The PDK used here is ASAP7 with modified .lib files: the timing, capacitance and power values were changed, while the .lef, .gds and wire RC files are unchanged. All results below are for the modified .lib, and differ from what the original PDK gives.

==> src/rtl/distance_display_ctrl_pkg.sv <==
// Shared types and constants for the distance display controller.
// Holds the converter state enum and the double-dabble adjust helper.
package distance_display_ctrl_pkg;

   localparam int NUM_DIGITS   = 4;
   localparam int VALUE_W      = 14;
   localparam int SHIFT_CYCLES = 14;
   localparam int BCD_W        = 4 * NUM_DIGITS;

   localparam logic [VALUE_W-1:0] VALUE_MAX = 14'd9999;

   typedef enum logic [1:0] {
      IDLE   = 2'd0,
      LOAD   = 2'd1,
      SHIFT  = 2'd2,
      COMMIT = 2'd3
   } state_t;

   // Add 3 to every BCD nibble that is 5 or more.
   function automatic logic [BCD_W-1:0] dd_adjust(input logic [BCD_W-1:0] a);
      logic [BCD_W-1:0] r;
      r = a;
      for (int n = 0; n < NUM_DIGITS; n++) begin
         if (a[4*n +: 4] >= 4'd5) begin
            r[4*n +: 4] = a[4*n +: 4] + 4'd3;
         end
      end
      return r;
   endfunction

endpackage

==> src/rtl/distance_display_ctrl_bin2bcd_seq.sv <==
// Sequential double-dabble converter: LOAD, 14 SHIFT steps, COMMIT.
// The sampled value is clamped to 9999 and the clamp is flagged.
import distance_display_ctrl_pkg::*;

module bin2bcd_seq (
   input  logic               i_Clk,
   input  logic               i_Rst,
   input  logic [VALUE_W-1:0] i_Value,
   input  logic               i_Valid,
   output logic [BCD_W-1:0]   o_Acc,
   output logic               o_Ovf,
   output logic               o_Commit,
   output logic               o_BusyNext
);

   localparam logic [3:0] CNT_LAST = 4'(SHIFT_CYCLES - 1);

   state_t             state_q, state_d;
   logic [VALUE_W-1:0] val_q, val_d;
   logic [VALUE_W-1:0] sr_q, sr_d;
   logic [BCD_W-1:0]   acc_q, acc_d;
   logic [3:0]         cnt_q, cnt_d;
   logic               ovf_q, ovf_d;
   logic               commit;

   // State and datapath registers.
   always_ff @(posedge i_Clk) begin
      if (i_Rst) begin
         state_q <= IDLE;
         val_q   <= '0;
         sr_q    <= '0;
         acc_q   <= '0;
         cnt_q   <= '0;
         ovf_q   <= 1'b0;
      end else begin
         state_q <= state_d;
         val_q   <= val_d;
         sr_q    <= sr_d;
         acc_q   <= acc_d;
         cnt_q   <= cnt_d;
         ovf_q   <= ovf_d;
      end
   end

   // Next-state and datapath step for each converter state.
   always_comb begin
      state_d = state_q;
      val_d   = val_q;
      sr_d    = sr_q;
      acc_d   = acc_q;
      cnt_d   = cnt_q;
      ovf_d   = ovf_q;
      commit  = 1'b0;
      unique case (state_q)
         IDLE: begin
            if (i_Valid) begin
               val_d   = i_Value;
               state_d = LOAD;
            end
         end
         LOAD: begin
            ovf_d   = (val_q > VALUE_MAX);
            sr_d    = (val_q > VALUE_MAX) ? VALUE_MAX : val_q;
            acc_d   = '0;
            cnt_d   = '0;
            state_d = SHIFT;
         end
         SHIFT: begin
            {acc_d, sr_d} = {dd_adjust(acc_q), sr_q} << 1;
            cnt_d = cnt_q + 4'd1;
            if (cnt_q == CNT_LAST) begin
               state_d = COMMIT;
            end
         end
         COMMIT: begin
            commit  = 1'b1;
            state_d = IDLE;
         end
         default: state_d = IDLE;
      endcase
   end

   assign o_Acc      = acc_q;
   assign o_Ovf      = ovf_q;
   assign o_Commit   = commit;
   assign o_BusyNext = (state_d != IDLE);

endmodule

==> src/rtl/distance_display_ctrl.sv <==
// Four-digit multiplexed distance display with sequential BCD conversion.
// Digits only update on commit; scan and blanking run continuously.
import distance_display_ctrl_pkg::*;

module distance_display_ctrl #(
   parameter int SCAN_DIV = 50000,
   parameter bit BLANK_LZ = 1'b1
) (
   input  logic               i_Clk,
   input  logic               i_Rst,
   input  logic [VALUE_W-1:0] i_Value,
   input  logic               i_Valid,
   output logic [3:0]         o_Bcd,
   output logic [3:0]         o_Sel,
   output logic               o_Busy,
   output logic               o_Done,
   output logic               o_Ovf,
   output logic               o_Drop
);

   localparam logic [19:0] SCAN_LAST = 20'(SCAN_DIV - 1);

   logic [BCD_W-1:0] conv_acc;
   logic             conv_ovf;
   logic             conv_commit;
   logic             conv_busy_d;

   logic [19:0]      cnt_q;
   logic [1:0]       idx_q;
   logic [BCD_W-1:0] digits_q;
   logic             busy_q, done_q, ovf_q, drop_q;
   logic [3:0]       bcd_q, sel_q;

   logic [NUM_DIGITS-1:0] blank;
   logic                  zero_above;
   logic [3:0]            bcd_d, sel_d;

   bin2bcd_seq u_conv (
      .i_Clk      (i_Clk),
      .i_Rst      (i_Rst),
      .i_Value    (i_Value),
      .i_Valid    (i_Valid),
      .o_Acc      (conv_acc),
      .o_Ovf      (conv_ovf),
      .o_Commit   (conv_commit),
      .o_BusyNext (conv_busy_d)
   );

   // Free-running scan counter and digit index.
   always_ff @(posedge i_Clk) begin
      if (i_Rst) begin
         cnt_q <= '0;
         idx_q <= '0;
      end else if (cnt_q == SCAN_LAST) begin
         cnt_q <= '0;
         idx_q <= idx_q + 2'd1;
      end else begin
         cnt_q <= cnt_q + 20'd1;
      end
   end

   // Displayed digits and status flags, updated from the converter.
   always_ff @(posedge i_Clk) begin
      if (i_Rst) begin
         digits_q <= '0;
         busy_q   <= 1'b0;
         done_q   <= 1'b0;
         ovf_q    <= 1'b0;
         drop_q   <= 1'b0;
      end else begin
         busy_q <= conv_busy_d;
         done_q <= conv_commit;
         drop_q <= i_Valid && busy_q;
         if (conv_commit) begin
            digits_q <= conv_acc;
            ovf_q    <= conv_ovf;
         end
      end
   end

   // Leading-zero blanking and selection of the scanned digit.
   always_comb begin
      blank      = '0;
      zero_above = 1'b1;
      for (int n = NUM_DIGITS - 1; n >= 1; n--) begin
         zero_above = zero_above && (digits_q[4*n +: 4] == 4'd0);
         blank[n]   = BLANK_LZ && zero_above;
      end
      bcd_d = digits_q[{idx_q, 2'b00} +: 4];
      sel_d = blank[idx_q] ? 4'b1111 : ~(4'b0001 << idx_q);
   end

   // Registered display outputs.
   always_ff @(posedge i_Clk) begin
      if (i_Rst) begin
         bcd_q <= '0;
         sel_q <= 4'b1111;
      end else begin
         bcd_q <= bcd_d;
         sel_q <= sel_d;
      end
   end

   assign o_Bcd  = bcd_q;
   assign o_Sel  = sel_q;
   assign o_Busy = busy_q;
   assign o_Done = done_q;
   assign o_Ovf  = ovf_q;
   assign o_Drop = drop_q;

endmodule

==> config.mk <==
export PLATFORM = asap7
export DESIGN_NAME = distance_display_ctrl
export DESIGN_NICKNAME = d
export VERILOG_FILES = /design/src/rtl/distance_display_ctrl_pkg.sv /design/src/rtl/distance_display_ctrl_bin2bcd_seq.sv /design/src/rtl/distance_display_ctrl.sv
export SDC_FILE = /design/constraint.sdc
export NUM_CORES = 1
export LEC_CHECK = 0
export BUFFER_PORTS_ARGS = -buffer_cell BUFx2_ASAP7_75t_R
export CAP_MARGIN = 30
export CORE_ASPECT_RATIO = 1.4
export CORE_MARGIN = 1
export CORE_UTILIZATION = 40
export CORNER = WC
export DETAILED_ROUTE_END_ITERATION = 8
export GPL_ROUTABILITY_DRIVEN = 1
export GPL_TIMING_DRIVEN = 0
export HOLD_SLACK_MARGIN = 8.0
export SYNTH_ARGS = -nofsm -noshare
export SYNTH_HDL_FRONTEND = slang
export SYNTH_SLANG_ARGS = --single-unit
export WC_NLDM_LIB_FILES = /design/modified/asap7sc7p5t_AO_RVT_SS_nldm_211120.lib /design/modified/asap7sc7p5t_INVBUF_RVT_SS_nldm_220122.lib /design/modified/asap7sc7p5t_OA_RVT_SS_nldm_211120.lib /design/modified/asap7sc7p5t_SIMPLE_RVT_SS_nldm_211120.lib /design/modified/asap7sc7p5t_SEQ_RVT_SS_nldm_220123.lib
==> constraint.sdc <==
# times in ps, capacitances in fF
create_clock -name i_Clk -period 1040 [get_ports i_Clk]
set_input_delay 52 -clock i_Clk [delete_from_list [all_inputs] [get_ports i_Clk]]
set_output_delay 52 -clock i_Clk [all_outputs]
set_load 1 [all_outputs]
==> asap7_excerpts/config.mk <==
# From asap7/config.mk (excerpt)
# A value set with ?= is a default, which the design's own settings replace.
export DONT_USE_CELLS          = *x1p*_ASAP7* *xp*_ASAP7*
export DONT_USE_CELLS          += SDF* ICG*
export MIN_ROUTING_LAYER       ?= M2
export MIN_CLK_ROUTING_LAYER   ?= M4
export MAX_ROUTING_LAYER       ?= M7
==> asap7_excerpts/tech.lef <==
# From asap7/lef/asap7_tech_1x_201209.lef (excerpt)
LAYER M1
  TYPE ROUTING ;
  DIRECTION VERTICAL ;
  PITCH 0.036 ;
  WIDTH 0.018 ;
END M1
LAYER M2
  TYPE ROUTING ;
  DIRECTION HORIZONTAL ;
  WIDTH 0.018 ;
  PITCH 0.045 0.036 ;
END M2
LAYER M3
  TYPE ROUTING ;
  DIRECTION VERTICAL ;
  PITCH 0.036 ;
  WIDTH 0.018 ;
END M3
LAYER M4
  TYPE ROUTING ;
  DIRECTION HORIZONTAL ;
  PITCH 0.048 ;
  WIDTH 0.024 ;
END M4
LAYER M5
  TYPE ROUTING ;
  DIRECTION VERTICAL ;
  PITCH 0.048 ;
  WIDTH 0.024 ;
END M5
LAYER M6
  TYPE ROUTING ;
  DIRECTION HORIZONTAL ;
  PITCH 0.064 ;
  WIDTH 0.032 ;
END M6
LAYER M7
  TYPE ROUTING ;
  DIRECTION VERTICAL ;
  PITCH 0.064 ;
  WIDTH 0.032 ;
  TYPE ROUTING ;
  DIRECTION VERTICAL ;
END M7
# From asap7/lef/asap7sc7p5t_28_R_1x_220121a.lef (excerpt)
SITE asap7sc7p5t
  CLASS CORE ;
  SIZE 0.054 BY 0.270 ;
END asap7sc7p5t
==> asap7_excerpts/setRC.tcl <==
# From asap7/setRC.tcl (excerpt)
# Resistance in kohm and capacitance in fF, per um of wire. Final timing uses extracted values instead.
set_layer_rc -layer M2 -resistance 4.62311E-02 -capacitance 1.84542E-01
set_layer_rc -layer M3 -resistance 3.63251E-02 -capacitance 1.53955E-01
set_layer_rc -layer M4 -resistance 2.03083E-02 -capacitance 1.89434E-01
set_layer_rc -layer M5 -resistance 1.93005E-02 -capacitance 1.71593E-01
set_layer_rc -layer M6 -resistance 1.18619E-02 -capacitance 1.76146E-01
set_layer_rc -layer M7 -resistance 1.25311E-02 -capacitance 1.47030E-01
set_wire_rc -signal -resistance 3.23151E-02 -capacitance 1.73323E-01
set_wire_rc -clock -resistance 5.13971E-02 -capacitance 1.44549E-01
==> asap7_excerpts/modified/cells.lib <==
/* modified .lib: these are not the original PDK's values */
/* Excerpt of the modified library that the flow read. Cells: for some kinds of gate, the type with
   the most total area after synthesis of the first run. Some cells of the worst setup path after
   layout of the first run are included. Delay tables are given for some arcs of that path, cut to
   the rows and columns near its slews and loads. The other tables are samples, cut to their first
   index points. Units and nominal conditions, the same in each file, are given once. Other cells,
   attributes and tables are omitted. */
/* /design/modified/asap7sc7p5t_AO_RVT_SS_nldm_211120.lib (modified) */
library (asap7sc7p5t_AO_RVT_SS_nldm_211120) {
  delay_model : table_lookup;
  capacitive_load_unit (1,ff);
  leakage_power_unit : "1pW";
  time_unit : "1ps";
  voltage_unit : "1V";
  nom_voltage : 0.63;
  lu_table_template (delay_template_7x7_x1) {
    variable_1 : input_net_transition;
    variable_2 : total_output_net_capacitance;
  }
  cell (AO21x1_ASAP7_75t_R) {
    area : 0.08748;
    leakage_power () {
      value : 1675.35;
    }
    pin (Y) {
      direction : output;
      function : "(A1 * A2) + (B)";
      max_capacitance : 46.08;
      timing () {
        related_pin : "A1";
        timing_sense : positive_unate;
        timing_type : combinational;
        cell_rise (delay_template_7x7_x1) {
          index_1 ("5, 10");
          index_2 ("0.72, 1.44");
          values ( \
            "14.9635, 18.1477", \
            "15.7293, 18.9153" \
          );
        }
      }
    }
    pin (A1) {
      direction : input;
      capacitance : 0.684293;
    }
    pin (A2) {
      direction : input;
      capacitance : 0.702575;
    }
    pin (B) {
      direction : input;
      capacitance : 0.703758;
    }
  }
}
/* /design/modified/asap7sc7p5t_INVBUF_RVT_SS_nldm_220122.lib (modified) */
library (asap7sc7p5t_INVBUF_RVT_SS_nldm_211120) {
  lu_table_template (delay_template_7x7_x1) {
    variable_1 : input_net_transition;
    variable_2 : total_output_net_capacitance;
  }
  cell (BUFx2_ASAP7_75t_R) {
    area : 0.0729;
    leakage_power () {
      value : 1452.14;
    }
    pin (Y) {
      direction : output;
      function : "A";
      max_capacitance : 92.16;
      timing () {
        related_pin : "A";
        timing_sense : positive_unate;
        timing_type : combinational;
        cell_rise (delay_template_7x7_x1) {
          index_1 ("80, 160, 320");
          index_2 ("2.88, 5.76, 11.52");
          values ( \
            "47.1029, 55.9276, 72.7913", \
            "60.0361, 68.928, 85.8933", \
            "77.7326, 87.1566, 103.898" \
          );
        }
      }
    }
    pin (A) {
      direction : input;
      capacitance : 0.521695;
    }
  }
  cell (INVx1_ASAP7_75t_R) {
    area : 0.04374;
    leakage_power () {
      value : 417.223;
    }
    pin (Y) {
      direction : output;
      function : "!A";
      max_capacitance : 46.08;
      timing () {
        related_pin : "A";
        timing_sense : negative_unate;
        timing_type : combinational;
        cell_rise (delay_template_7x7_x1) {
          index_1 ("5, 10, 20");
          index_2 ("0.72, 1.44, 2.88");
          values ( \
            "6.45842, 9.50515, 15.5212", \
            "7.60858, 10.6763, 16.6992", \
            "9.8865, 13.0187, 19.0551" \
          );
        }
      }
    }
    pin (A) {
      direction : input;
      capacitance : 0.792909;
    }
  }
}
/* /design/modified/asap7sc7p5t_OA_RVT_SS_nldm_211120.lib (modified) */
library (asap7sc7p5t_OA_RVT_SS_nldm_211120) {
  lu_table_template (delay_template_7x7_x1) {
    variable_1 : input_net_transition;
    variable_2 : total_output_net_capacitance;
  }
  power_lut_template (power_template_7x7_x1) {
    variable_1 : input_transition_time;
    variable_2 : total_output_net_capacitance;
  }
  cell (OA211x2_ASAP7_75t_R) {
    area : 0.11664;
    leakage_power () {
      value : 1212.15;
    }
    pin (Y) {
      direction : output;
      function : "(A1 * B * C) + (A2 * B * C)";
      max_capacitance : 92.16;
      timing () {
        related_pin : "A2";
        timing_sense : positive_unate;
        timing_type : combinational;
        cell_rise (delay_template_7x7_x1) {
          index_1 ("40, 80");
          index_2 ("1.44, 2.88");
          values ( \
            "45.4319, 51.5665", \
            "55.4206, 61.6872" \
          );
        }
      }
      internal_power () {
        related_pin : "C";
        when : "(!A1 * A2 * B)";
        rise_power (power_template_7x7_x1) {
          index_1 ("5, 10");
          index_2 ("1.44, 2.88, 5.76");
          values ( \
            "0.232168, 0.238253, 0.246903", \
            "0.231077, 0.237179, 0.24591" \
          );
        }
      }
    }
    pin (A1) {
      direction : input;
      capacitance : 0.588273;
    }
    pin (A2) {
      direction : input;
      capacitance : 0.625824;
    }
    pin (B) {
      direction : input;
      capacitance : 0.474425;
    }
    pin (C) {
      direction : input;
      capacitance : 0.487703;
    }
  }
}
/* /design/modified/asap7sc7p5t_SIMPLE_RVT_SS_nldm_211120.lib (modified) */
library (asap7sc7p5t_SIMPLE_RVT_SS_nldm_211120) {
  lu_table_template (delay_template_7x7_x1) {
    variable_1 : input_net_transition;
    variable_2 : total_output_net_capacitance;
  }
  power_lut_template (power_template_7x7_x1) {
    variable_1 : input_transition_time;
    variable_2 : total_output_net_capacitance;
  }
  cell (AND2x2_ASAP7_75t_R) {
    area : 0.08748;
    leakage_power () {
      value : 1242.15;
    }
    pin (Y) {
      direction : output;
      function : "(A * B)";
      max_capacitance : 92.16;
      timing () {
        related_pin : "A";
        timing_sense : positive_unate;
        timing_type : combinational;
        cell_rise (delay_template_7x7_x1) {
          index_1 ("5, 10");
          index_2 ("1.44, 2.88");
          values ( \
            "16.999, 20.4074", \
            "17.8556, 21.2624" \
          );
        }
      }
    }
    pin (A) {
      direction : input;
      capacitance : 0.52357;
    }
    pin (B) {
      direction : input;
      capacitance : 0.573754;
    }
  }
  cell (NAND2x1_ASAP7_75t_R) {
    area : 0.08748;
    leakage_power () {
      value : 907.711;
    }
    pin (Y) {
      direction : output;
      function : "(!A) + (!B)";
      max_capacitance : 46.08;
      timing () {
        related_pin : "A";
        timing_sense : negative_unate;
        timing_type : combinational;
        cell_rise (delay_template_7x7_x1) {
          index_1 ("5, 10, 20");
          index_2 ("0.72, 1.44");
          values ( \
            "11.6241, 15.3099", \
            "12.9009, 16.6184", \
            "15.6481, 19.343" \
          );
        }
      }
      internal_power () {
        related_pin : "B";
        rise_power (power_template_7x7_x1) {
          index_1 ("5, 10, 20");
          index_2 ("0.72, 1.44, 2.88");
          values ( \
            "0.150189, 0.154887, 0.158304", \
            "0.144021, 0.149903, 0.153977", \
            "0.139231, 0.142404, 0.148343" \
          );
        }
      }
    }
    pin (A) {
      direction : input;
      capacitance : 1.00814;
    }
    pin (B) {
      direction : input;
      capacitance : 1.00764;
    }
  }
  cell (NOR2x1_ASAP7_75t_R) {
    area : 0.08748;
    leakage_power () {
      value : 1244.33;
    }
    pin (Y) {
      direction : output;
      function : "(!A * !B)";
      max_capacitance : 46.08;
      timing () {
        related_pin : "B";
        timing_sense : negative_unate;
        timing_type : combinational;
        cell_rise (delay_template_7x7_x1) {
          index_1 ("20, 40, 80");
          index_2 ("5.76, 11.52");
          values ( \
            "29.8859, 52.1486", \
            "33.7428, 56.0755", \
            "41.6775, 63.9634" \
          );
        }
      }
    }
    pin (A) {
      direction : input;
      capacitance : 0.977813;
    }
    pin (B) {
      direction : input;
      capacitance : 0.99388;
    }
  }
  cell (OR3x1_ASAP7_75t_R) {
    area : 0.08748;
    leakage_power () {
      value : 709.027;
    }
    pin (Y) {
      direction : output;
      function : "(A) + (B) + (C)";
      max_capacitance : 46.08;
      timing () {
        related_pin : "A";
        timing_sense : positive_unate;
        timing_type : combinational;
        cell_rise (delay_template_7x7_x1) {
          index_1 ("5, 10, 20");
          index_2 ("0.72, 1.44");
          values ( \
            "12.128, 15.2005", \
            "13.2275, 16.315", \
            "15.4201, 18.4913" \
          );
        }
      }
    }
    pin (A) {
      direction : input;
      capacitance : 0.52172;
    }
    pin (B) {
      direction : input;
      capacitance : 0.485358;
    }
    pin (C) {
      direction : input;
      capacitance : 0.485853;
    }
  }
  cell (XNOR2x2_ASAP7_75t_R) {
    area : 0.16038;
    leakage_power () {
      value : 3312.76;
    }
    pin (Y) {
      direction : output;
      function : "(A * B) + (!A * !B)";
      max_capacitance : 92.16;
      timing () {
        related_pin : "A";
        timing_sense : positive_unate;
        timing_type : combinational;
        when : "B";
        cell_rise (delay_template_7x7_x1) {
          index_1 ("5, 10");
          index_2 ("1.44, 2.88");
          values ( \
            "26.4252, 31.302", \
            "27.5219, 32.4004" \
          );
        }
      }
    }
    pin (A) {
      direction : input;
      capacitance : 1.25405;
    }
    pin (B) {
      direction : input;
      capacitance : 1.19372;
    }
  }
}
/* /design/modified/asap7sc7p5t_SEQ_RVT_SS_nldm_220123.lib (modified) */
library (asap7sc7p5t_SEQ_RVT_SS_nldm_220123) {
  lu_table_template (delay_template_7x7) {
    variable_1 : input_net_transition;
    variable_2 : total_output_net_capacitance;
  }
  power_lut_template (passive_power_template_7x1) {
    variable_1 : input_transition_time;
  }
  cell (DFFHQNx1_ASAP7_75t_R) {
    area : 0.2916;
    leakage_power () {
      value : 1668.57;
    }
    pin (QN) {
      direction : output;
      function : "IQN";
      max_capacitance : 46.08;
      timing () {
        related_pin : "CLK";
        timing_sense : non_unate;
        timing_type : rising_edge;
        cell_fall (delay_template_7x7) {
          index_1 ("40, 80");
          index_2 ("2.88, 5.76");
          values ( \
            "98.4874, 116.781", \
            "108.687, 126.979" \
          );
        }
      }
    }
    pin (CLK) {
      direction : input;
      capacitance : 0.620827;
      internal_power () {
        when : "(!D * !QN)";
        fall_power (passive_power_template_7x1) {
          index_1 ("5, 10");
          values ( \
            "0.487406, 0.485135" \
          );
        }
      }
    }
    pin (D) {
      direction : input;
      capacitance : 0.729369;
    }
    ff (IQN,IQNN) {
      clocked_on : "CLK";
      next_state : "!D";
    }
  }
}
The following results are with the modified .lib, not the original.
Word level (Yosys, flattened, before mapping)
Index checks and enable logic that the tools add are counted.
{"block": "classes", "add_sub_neg": 7, "n_mul": 0, "div": 0, "magnitude_cmp": 6, "n_eq_ne": 5, "shift": 2, "muxes": 14, "bitwise_logic": 1, "n_reduce_logical": 12}
{"cell": "$pmux 16 s2", "n": 1}
{"cell": "$pmux 14 s2", "n": 1}
{"cell": "$add 20x1->20 const B", "n": 1}
{"cell": "$eq 20x16->1 const B", "n": 1}
{"cell": "$ge 4x3->1 const B", "n": 4}
{"cell": "$shiftx 16x5->4", "n": 1}
{"cell": "$gt 14x14->1 const B", "n": 1}
{"cell": "$mux 14", "n": 1}
{"cell": "$add 4x2->4 const B", "n": 3}
{"cell": "$logic_not 4->1", "n": 3}
{"cell": "$mux 4", "n": 3}
{"cell": "$pmux 2 s4", "n": 1}
{"cell": "$pmux 4 s2", "n": 1}
{"cell": "$add 4x1->4 const B", "n": 1}
{"cell": "$eq 2x2->1 const B", "n": 2}
{"cell": "$eq 4x4->1 const B", "n": 1}
{"cell": "$mux 2", "n": 2}
{"cell": "$not 4->4", "n": 1}
{"cell": "$reduce_bool 2->1", "n": 2}
{"cell": "$reduce_or 2->1", "n": 2}
{"cell": "$shl 1x2->4 const A", "n": 1}
{"cell": "$add 3x2->3 const B", "n": 1}
{"cell": "$logic_and 1x1->1", "n": 3}
{"cell": "$lt 2x3->1 const B", "n": 1}
{"cell": "other kinds (7)", "n": 8}
{"block": "totals", "register_bits": 101, "latch_bits": 0, "ram_bits": 0, "romBits": 0, "in_bits": 17, "output_inout_bits": 12, "memories": 0}

Depth between registers and ports, before layout
Gate-level depths: netlist of the first run.
{"block": "depth", "ltp_word": 6, "depth_mapped": 7, "ltp_nobuf": 5}

Hierarchy
A second synthesis of the first run with hierarchy kept.
{"block": "unflattened", "cells_unflattened": 523, "area_unflattened_um2": 69.867}
{"mod": "bin2bcd_seq", "instances": 1, "cells_each": 302, "area_per_inst_um2": 39.730, "seq_area_each_um2": 14.872}
{"mod": "distance_display_ctrl", "instances": 1, "cells_each": 221, "area_per_inst_um2": 30.137, "seq_area_each_um2": 14.580}

Worst setup path after synthesis of the first run
OpenSTA, ideal clock, no wires.
{"block": "synth_timing", "path_type": "register to register", "from": "register cnt_q[0]", "to": "register cnt_q[18]", "t_arrival_ps": 316.7, "slack_ps": 697.4, "stages_incl_launch_ff": 7, "path_cell_list": "DFFHQNx1 -> OR4x1 -> BUFx6f -> OR3x1 -> OR5x2 -> XOR2x2 -> AND2x2"}
{"block": "synth_via", "elab_chain_len": 2, "word_cells_on_any_way": 3}
{"element": "start: declaration", "line": "distance_display_ctrl.sv:28", "text": "logic [19:0] cnt_q;"}
{"element": "start signal: assignment", "line": "distance_display_ctrl.sv:58", "text": "cnt_q <= cnt_q + 20'd1;"}
{"element": "parallel branches: the longest is 2 deep, another holds $add 20x1->20"}
Several ways; the timed one is not identified.
A chain may end at the register's enable or synchronous reset.

Final worst setup path of the first run
{"block": "layout_timing", "from": "register u_conv.state_q[0]", "to": "register digits_q[7]"}
{"block": "layout_via", "elab_chain_len": 2}
{"element": "start: declaration", "line": "distance_display_ctrl_bin2bcd_seq.sv:18", "text": "state_t state_q, state_d;"}
{"element": "start signal: assignment", "line": "distance_display_ctrl_bin2bcd_seq.sv:36", "text": "state_q <= state_d;"}
{"element": "$eq 2x2->1", "line": "distance_display_ctrl_bin2bcd_seq.sv:54", "text": "unique case (state_q)"}
{"element": "$mux 1", "line": "distance_display_ctrl_bin2bcd_seq.sv:54"}
{"element": "end signal: assignment", "line": "distance_display_ctrl.sv:75", "text": "digits_q <= conv_acc;"}
{"element": "end: declaration", "line": "distance_display_ctrl.sv:30", "text": "logic [BCD_W-1:0] digits_q;"}
No other way between the ends.

Use of the excerpt's cells after synthesis of the first run
{"cell": "DFFHQNx1", "n": 101, "area_um2": 29.452}
{"cell": "NAND2x1", "n": 63, "area_um2": 5.511}
{"cell": "OA211x2", "n": 45, "area_um2": 5.249}
{"cell": "BUFx2", "n": 40, "area_um2": 2.916}
{"cell": "AO21x1", "n": 28, "area_um2": 2.449}
{"cell": "AND2x2", "n": 26, "area_um2": 2.274}
{"cell": "INVx1", "n": 48, "area_um2": 2.100}
{"cell": "OR3x1", "n": 19, "area_um2": 1.662}
{"cell": "XNOR2x2", "n": 5, "area_um2": 0.802}
{"cell": "NOR2x1", "n": 8, "area_um2": 0.700}
{"cell": "other types (26)", "n": 142, "area_um2": 16.359}
{"cell": "all cells", "n": 525, "area_um2": 69.474}

Worst setup path after layout of the first run, arc by arc
Extracted parasitics: loads include the wires, and delays are computed at the effective capacitance, not at the whole load.
{"block": "layout_path_start", "path_type": "register to register", "launch_clk_at_ps": 88.4}
{"cell": "DFFHQNx1", "pins": "CLK->QN", "edge_in_out": "rise->fall", "wire_delay_in_ps": 0.0, "input_slew_ps": 45.5, "output_load_fF": 3.96, "arc_delay_ps": 106.6}
{"cell": "BUFx2", "pins": "A->Y", "edge_in_out": "fall->fall", "wire_delay_in_ps": 0.4, "input_slew_ps": 64.5, "output_load_fF": 9.92, "arc_delay_ps": 62.6}
{"cell": "NOR2x1", "pins": "B->Y", "edge_in_out": "fall->rise", "wire_delay_in_ps": 0.7, "input_slew_ps": 54.1, "output_load_fF": 11.29, "arc_delay_ps": 56.8}
{"cell": "BUFx2", "pins": "A->Y", "edge_in_out": "rise->rise", "wire_delay_in_ps": 2.4, "input_slew_ps": 107.0, "output_load_fF": 7.61, "arc_delay_ps": 65.4}
{"cell": "OA211x2", "pins": "A2->Y", "edge_in_out": "rise->rise", "wire_delay_in_ps": 0.9, "input_slew_ps": 57.0, "output_load_fF": 0.82, "arc_delay_ps": 47.0}
{"block": "layout_path_end", "t_arrival_ps": 431.3, "required_time_ps": 1109.9, "slack_ps": 678.6}

The following results are with the modified .lib, not the original.
==> out/metrics.cfg, run 1 <==
[grt]
grt_overflow=0
grt_max_degree=16
grt_pass1_wl_um=2160
grt_pass1_vias=4460
grt.total_usage=0.0723

[hold_path]
holdPathStages=4
hold_end=o_Drop
hold_class=in -> reg
worstHoldStart=i_Valid

[setup_path]
critical_path_class=reg -> reg
slowest_stage=DFFHQNx1
cp-start-kind=flop
critPathMaxFanout=10
cpPeakStageDelay_ps=107
path_common_cell=BUFx2
crit_required_ps=1110
rrSetupSlack_ps=679
r2r-end=digits_q[7]
reg2reg_from=u_conv.state_q[0]
critPathCaptureType=flop
reg2regPathDepth=4
cp.arrival_ps=431
cp_cell_sequence=BUFx2 > NOR2x1 > BUFx2 > OA211x2

[yosys]
synthCells=525
netlist_area_um2=69.5
synth.area.top_cells=DFFHQNx1 (42%), NAND2x1 (7.9%), OA211x2 (7.6%)
synth_area_per_cell_um2=0.132
synth_warnings=1
syn-num-nets=542
ys_seq_area_frac=0.424
synth_flop_cell=DFFHQNx1
yosysUniqueCellTypes=36
synth_top_area_frac=0.424
synth-seq-cells=101
yosysTopAreaCell=DFFHQNx1
async_flop_share=0

[floorplanning]
die_area_um2=231
start_util=0.408
die_y_um=17.6
rows=57
die_x_um=13.1
io_pins=29
coreArea_um2=170

[clock_network]
htreeDepth=3
clk_pin_slew_ps=46
numCtsBuffers=9
clk_latency_ps=90
cts_tree=done
cts_num_sinks=101
cts_root_buf=BUFx4
cts_setup_buffers=0
clockBufferDepth=2

[power_and_ir_drop]
combPwrFrac=0.132
p_int_mw=0.160
power_frac_seq=0.494
pwr_density_cell_nw_per_um2=2720
pwr-share-clk=0.374
total_power_mw=0.212
power.switching_mw=0.0518
switching_share=0.244
peakVddDrop_v=0.00133
p_leak_nw=679

[layout]
areaGrowthSynthToFinish_pct=12.2
post-route-util=0.458
num_antenna_cells=0
drive_gt1_frac=0.381
final_nets=597

[route]
drtAntennaViolNets=0
wl_um=1340
drt-initial-drc-count=135
via_per_inst=6.70
drtPass1Iterations=4
drc_errors=0
wire_per_inst_um=1.92
via_count=4680

[placed_design]
place_congestion=0.575
portBuffers=27
dp_slack_ps=684
place_hpwl_um=990

[sta]
fin_worst_skew_ps=7.04
finalSetupTns_ps=0
hold_violations=0
clock.fmax_mhz=2770
post-route-min-period_ps=361
slew_headroom=0.617
worst_pin_slew_ps=123
post-route-worst-setup-slack_ps=679
finalCritPeriodShare=0.348
whs_ps=22.1
drv_slew=0
setup-violations-final=0
rsz0062_at_grt=false

[run_status]
status=complete, no violations

[flow_run]
maxCapViolations=0

==> layer usage <==
layer | up-vias | routed length, um | GRT usage
M4 | 25 | 71 | 0.0190
M7 | - | 0 | 0
M2 | 2538 | 502 | 0.143
M1 | 1940 | - | -
M3 | 177 | 742 | 0.165
M6 | 0 | 0 | 0
M5 | 0 | 27 | 0.0206
==> worst max-delay path, delay by kind of cell (launching register included) <==
family / cells / cell delay [ps]
flip-flops: 1 / 107
AND/OR/NAND/NOR: 1 / 57
AO/OA/AOI/OAI: 1 / 47
buffers and inverters: 2 / 128
==> logic make-up after synthesis <==
| logic type | count (synthesis) | synth area share |
|---|---|---|
| compound gates | 146 | 0.243 |
| xor+xnor | 9 | 0.0208 |
| buf+inv | 94 | 0.0814 |
| flops | 101 | 0.424 |
| simple gates | 175 | 0.230 |
==> worst max path at each step <==
stage,from,slack (ps),cells after the start,endpoint
final,u_conv.state_q[0],679,4,digits_q[7]
after detailed placement,cnt_q[0],684,6,cnt_q[18]
after floorplan,cnt_q[0],697,6,cnt_q[18]
after global placement,u_conv.state_q[0],685,4,digits_q[6]
after CTS,u_conv.state_q[0],678,4,digits_q[7]
after global routing,u_conv.state_q[0],667,4,digits_q[7]
==> cells in the mapped netlist (all sizes together) (2+ instances only) <==
cell,count
AND4,14
AO22,2
OR3,19
NOR2,8
OAI21,6
AND2,26
AOI211,2
NAND2,63
AO21,28
OAI22,5
INV,49
OA211,45
AND3,23
OR2,6
AO221,8
OR5,3
DFFHQN,101
OR4,9
OA21,16
BUF,45
AO32,6
XNOR2,5
AOI21,17
XOR2,4
OA22,10
AND5,3
==> sequential cells by signal, summed over array words and instances, names as in the netlist <==
signal	count
cnt_q	20
digits_q	16
u_conv.o_Acc	16
u_conv.sr_q	14
u_conv.val_q	14
o_Bcd	4
o_Sel	4
u_conv.cnt_q	4
idx_q	2
u_conv.state_q	2
o_Busy	1
o_Done	1
o_Drop	1
o_Ovf	1
u_conv.o_Ovf	1
==> metrics by stage <==
stage	cell area, um2	cells
floorplan	69.5	525
global placement	74.8	666
detailed placement	74.8	666
CTS	77.9	699
global route	77.9	699
finish	77.9	699
==> area by class of cell <==
cell class,instances,area (um2)
fill,878,92.4
clock inverter,3,0.204
inverter,49,2.16
timing repair buffer,44,3.21
sequential,101,29.5
tap,114,3.32
multi-input combinational,330,34.4
clock buffer,13,1.74
buffer,45,3.50
==> repair_timing <==
item                                   in CTS  in global routing
hold buffers                               17                  0
endpoints found under the hold margin      17                  0
setup endpoints to repair                   0                  0
resized for setup                           0                  0
==> cell usage in the layout, fill, tap and decap left out, types with 6 or more instances in the layout <==
master    Yosys  final
AND2x2       26     26
AND3x1       22     22
AND4x1       14     14
AO21x1       28     28
AO221x1       8      8
AO32x1        6      6
AOI21x1      17     17
BUFx2        40     84
BUFx4         0      9
DFFHQNx1    101    101
INVx1        48     48
NAND2x1      63     63
NOR2x1        8      8
OA211x2      45     45
OA21x2       16     16
OA22x2       10     10
OAI21x1       6      6
OR3x1        19     19
OR4x1         7      7
==> power by group through the flow <==
| stage | clock network, mW | registers (mW) | logic [mW] |
|---|---|---|---|
| after floorplan | 0 | 0.109 | 0.0227 |
| after global placement | 0 | 0.109 | 0.0268 |
| after detailed placement | 0 | 0.109 | 0.0269 |
| after CTS | 0.0801 | 0.105 | 0.0282 |
| after global routing | 0.0828 | 0.105 | 0.0292 |
| final | 0.0793 | 0.105 | 0.0281 |
(Power assumes the default switching activity.)
==> run 2: changes to the inputs <==
- clock period: 1040 -> 320 ps (I/O delays scaled with it)
The following results are with the modified .lib, not the original.
==> out/metrics.cfg, run 2 (synthesis results as in run 1) <==
[run_status]
status=finished, violations left
violations=negative setup slack

[setup_path]
critPathMaxFanout=7
critical_path_class=reg -> reg
critPathCaptureType=flop
cp_cell_sequence=OR4x2 > OR3x1 > OR5x2 > XOR2x2 > AND2x2
path_delay_family=simple AND/OR/NAND/NOR gates
cp.arrival_ps=396
crit_required_ps=392
slowest_stage=DFFHQNx1
cp_num_buf_inv=0
cp-start-kind=flop
cpPeakStageDelay_ps=86

[route]
drtAntennaViolNets=0
wire_per_inst_um=1.84
drtPass1Iterations=4
wl_um=1390
drt-initial-drc-count=100
drc_errors=0
via_per_inst=6.59
via_count=4953

[floorplanning]
coreArea_um2=170
io_pins=29
die_x_um=13.1
rows=57
die_y_um=17.6
start_util=0.408
die_area_um2=231

[layout]
final_cell_area_um2=82.6
final_nets=650
final_common_cell=BUFx2
final_cell_mix=BUFx2 (133), DFFHQNx1 (101), NAND2x1 (60)
largest_reg_flops=20
areaGrowthSynthToFinish_pct=18.9
finalNonFillerCells=752
num_antenna_cells=0
drive_gt1_frac=0.442
largest-register=cnt_q

[clock_network]
clk_latency_ps=91
cts_tree=done
clk_pin_slew_ps=49
cts_root_buf=BUFx4
clockBufferDepth=2
cts_num_sinks=101
numCtsBuffers=9
htreeDepth=3

[grt]
grt.total_usage=0.0744
grt_overflow=0
grt_pass1_wl_um=2220
grt_max_degree=20
grt_pass1_vias=4701

[placed_design]
dp.cells=666
portBuffers=27
place_hpwl_um=1000
place_congestion=0.539
placed_area_um2=74.9

[sta]
worst_pin_slew_ps=124
finalSetupTns_ps=-3.38
setup-violations-final=1
hold_violations=0
whs_ps=13.8
post-route-min-period_ps=323
finalCritPeriodShare=1.01
clock.fmax_mhz=3090
post-route-worst-setup-slack_ps=-3.38
slew_headroom=0.613
fin_worst_skew_ps=8.21
drv_slew=0
rsz0062_at_grt=true

[power_and_ir_drop]
p_leak_nw=739
pwr_density_cell_nw_per_um2=8880
total_power_mw=0.733
p_int_mw=0.555
switching_share=0.242
power_frac_seq=0.463
pwr-share-clk=0.396
peakVddDrop_v=0.00718
combPwrFrac=0.141
power.switching_mw=0.178

[hold_path]
hold_class=in -> reg

[flow_run]
maxCapViolations=0

## run 2: changes by cell type in the layout (fill, tap and decap cells not counted), moves of 2 or more
cell     before  now
NOR2x2        0    2
NAND2x1      63   60
NOR2x1        8    6
BUFx3         4    7
INVx2         3    1
BUFx2        84  133
NAND2x2       0    3
## run 2: worst register-to-register path: cells and delay by family, from the launching register on
kind	cells	stage delay (ps)
xor+xnor	1	43
simple gates	4	176
flops	1	86
## run 2: path summary, 6_finish.rpt
kind,startpoint,to,slack [ps],cells past startpoint
setup reg to reg,cnt_q[0],cnt_q[18],-3,5
hold reg to reg,u_conv.sr_q[0],u_conv.sr_q[0],83,2
hold / removal,i_Value[12],u_conv.val_q[12],14,4
setup / recovery,cnt_q[0],cnt_q[18],-3,5
## run 2: cell type report
cell class              count  area [um2]
fillers                   888        87.8
multi-input cells         330        34.7
flip-flops and latches    101        29.5
repair buffers            100        7.36
well taps                 114        3.32
plain buffers              42        3.30
inverters                  49        2.16
clock buffers              13        1.97
clock inverters             3       0.292
## run 2: what timing repair did
action	in CTS	in global routing
endpoints found under the hold margin	26	6
setup buffers	11	14
pin swaps	6	3
gates resized for setup	7	4
hold buffers	41	6
gates cloned	1	0
endpoints found under the setup margin	34	24
## run 2: layer usage
metal	wire (um)	track usage	share of wire	vias up
M4	66	0.0152	0.048	22
M2	522	0.144	0.38	2686
M7	0	0	0	-
M1	-	-	-	2046
M3	771	0.176	0.56	199
M5	28	0.0225	0.020	0
M6	0	0	0	0
## run 2: power by group through the flow
stage | registers [mW] | clock network, mW | logic [mW]
4_1_cts | 0.339 | 0.293 | 0.100
3_3_place_gp | 0.354 | 0 | 0.0860
5_1_grt | 0.340 | 0.302 | 0.107
6_report | 0.339 | 0.290 | 0.104
2_1_floorplan | 0.353 | 0 | 0.0729
3_5_place_dp | 0.354 | 0 | 0.0867
## run 2: through the flow
step           utilization  worst slack [ps]
2_1_floorplan            -             -22.4
3_3_place_gp         0.440             -32.6
3_5_place_dp         0.440             -33.2
4_1_cts              0.476             -8.17
5_1_grt              0.485             -9.65
6_report             0.485             -3.38
==> run 3: changes to the inputs <==
- ABC_AREA: not set -> 1
The following results are with the modified .lib, not the original.
==> out/metrics.cfg, run 3 <==
[run_status]
status=complete, no violations

[layout]
final_common_cell=DFFHQNx1
final_cell_mix=DFFHQNx1 (100), INVx1 (95), BUFx2 (88)
finalNonFillerCells=794
areaGrowthSynthToFinish_pct=15.0
post-route-util=0.466
largest_reg_flops=20
largest-register=cnt_q
final_nets=688
drive_gt1_frac=0.359
num_antenna_cells=0

[grt]
grt_overflow=0
grt_pass1_wl_um=2070
grt_max_degree=18
grt.total_usage=0.0667
grt_pass1_vias=4677

[setup_path]
rrSetupSlack_ps=12
cp.arrival_ps=381
critical_path_class=reg -> reg
critPathCaptureType=flop
reg2regPathDepth=8
reg2reg_from=u_conv.state_q[1]
critPathMaxFanout=10
r2r-end=u_conv.sr_q[2]
crit_required_ps=393
cp-start-kind=flop

[sta]
rsz0062_at_grt=false
clock.fmax_mhz=3250
post-route-min-period_ps=308
fin_worst_skew_ps=8.95
worst_pin_slew_ps=99.3
slew_headroom=0.690
finalCritPeriodShare=0.963
setup-violations-final=0
drv_slew=0
hold_violations=0
finalSetupTns_ps=0
post-route-worst-setup-slack_ps=12.0

[route]
dr_wl_m3_um=680
drt-initial-drc-count=82
drtPass1Iterations=3
via_count=4723
drc_errors=0
wl_m4_um=58
wl_m2_um=485
wl_um=1250
drtAntennaViolNets=0
wire_per_inst_um=1.58
via_per_inst=5.95

[hold_path]
hold_end=u_conv.val_q[5]
worstHoldStart=i_Value[5]
hold_class=in -> reg
holdPathStages=5

[power_and_ir_drop]
peakVddDrop_v=0.00342
pwr_density_cell_nw_per_um2=8390
p_leak_nw=763

[yosys]
syn-num-nets=601
synth_flop_cell=DFFHQNx1
synth_warnings=1
synth_area_per_cell_um2=0.126
ys_seq_area_frac=0.400
synth.area.top_cells=DFFHQNx1 (40%), NOR2x1 (9.8%), OA21x2 (5.7%)
synth-seq-cells=101
synth_top_area_frac=0.400
synth_common_cells=DFFHQNx1 (101), INVx1 (95), NOR2x1 (82)
netlist_area_um2=73.5
yosysUniqueCellTypes=32
yosysTopAreaCell=DFFHQNx1
synthCells=584
async_flop_share=0
synth.most_common_cell=DFFHQNx1

[clock_network]
cts_num_sinks=101
htreeDepth=3
clockBufferDepth=2
numCtsBuffers=9
cts_tree=done
cts_root_buf=BUFx4
clk_latency_ps=94
clk_pin_slew_ps=52

[placed_design]
dp.cells=729
place_hpwl_um=944
dp_slack_ps=15.9
portBuffers=27
place_congestion=0.532

[floorplanning]
rows=59
io_pins=29
die_x_um=13.5
coreArea_um2=182
start_util=0.405
die_area_um2=243
die_y_um=18.0

[flow_run]
maxCapViolations=0

[run 3: layout make-up]
class                           count  area [um2]
Inverter                          100        4.45
Sequential cell                   101        29.5
Clock buffer                       11        1.56
Clock inverter                      5       0.496
Buffer                             25        2.43
Tap cell                          118        3.44
Fill cell                         951        96.9
Multi-Input combinational cell    358        37.2
Timing Repair Buffer               76        5.54
[run 3: kinds of logic after synthesis]
group,synth area share
AOI/OAI and AO/OA,0.215
DFF,0.400
buffers and inverters,0.0936
and+or+nand+nor,0.263
xor gates and xnor gates,0.0284
[run 3: power by group]
group | internal (mW) | switching (mW) | total (mW)
clock | 0.136 | 0.133 | 0.269
sequential | 0.330 | 0.00740 | 0.337
combinational | 0.0569 | 0.0460 | 0.103
total | 0.523 | 0.187 | 0.710
[run 3: layer usage]
| metal | track usage | vias up | part of all wire |
|---|---|---|---|
| M1 | - | 2037 | - |
| M6 | 0 | 0 | 0 |
| M3 | 0.152 | 126 | 0.54 |
| M7 | 0 | - | 0 |
| M2 | 0.132 | 2538 | 0.39 |
| M4 | 0.0190 | 22 | 0.046 |
| M5 | 0.0199 | 0 | 0.022 |
[run 3: metrics by stage]
stage / area, um2 / hold slack, ps / power, mW
floorplan: 73.5 / 13.9 / 0.429
global placement: 79.0 / 40.8 / 0.442
detailed placement: 79.0 / 41.9 / 0.443
CTS: 84.6 / 14.3 / 0.714
global route: 84.6 / 11.5 / 0.728
finish: 84.6 / 17.6 / 0.710
[run 3: what timing repair did]
| item | CTS | global route |
|---|---|---|
| endpoints found under the hold margin | 54 | 0 |
| gates resized for setup | 0 | 1 |
| hold buffers | 49 | 0 |
| setup buffers | 0 | 0 |
| endpoints found under the setup margin | 0 | 3 |
[run 3: worst max path at each step]
| stage | startpoint | to | cells past startpoint |
|---|---|---|---|
| after floorplan | u_conv.state_q[1] | u_conv.o_Acc[0] | 7 |
| after global placement | u_conv.state_q[1] | u_conv.sr_q[1] | 8 |
| after detailed placement | u_conv.state_q[1] | u_conv.o_Acc[0] | 7 |
| after CTS | u_conv.state_q[1] | u_conv.sr_q[1] | 8 |
| after global routing | u_conv.state_q[1] | u_conv.sr_q[2] | 8 |
| final | u_conv.state_q[1] | u_conv.sr_q[2] | 8 |
[run 3: worst max-delay path, cell delays in order (launching register included)]
cell      delay, ps
DFFHQNx2        125
INVx2            29
NOR2x2           17
NOR2x1           15
BUFx6f           29
INVx2            19
OAI22x1          25
NOR2x1           16
NOR2x1            9
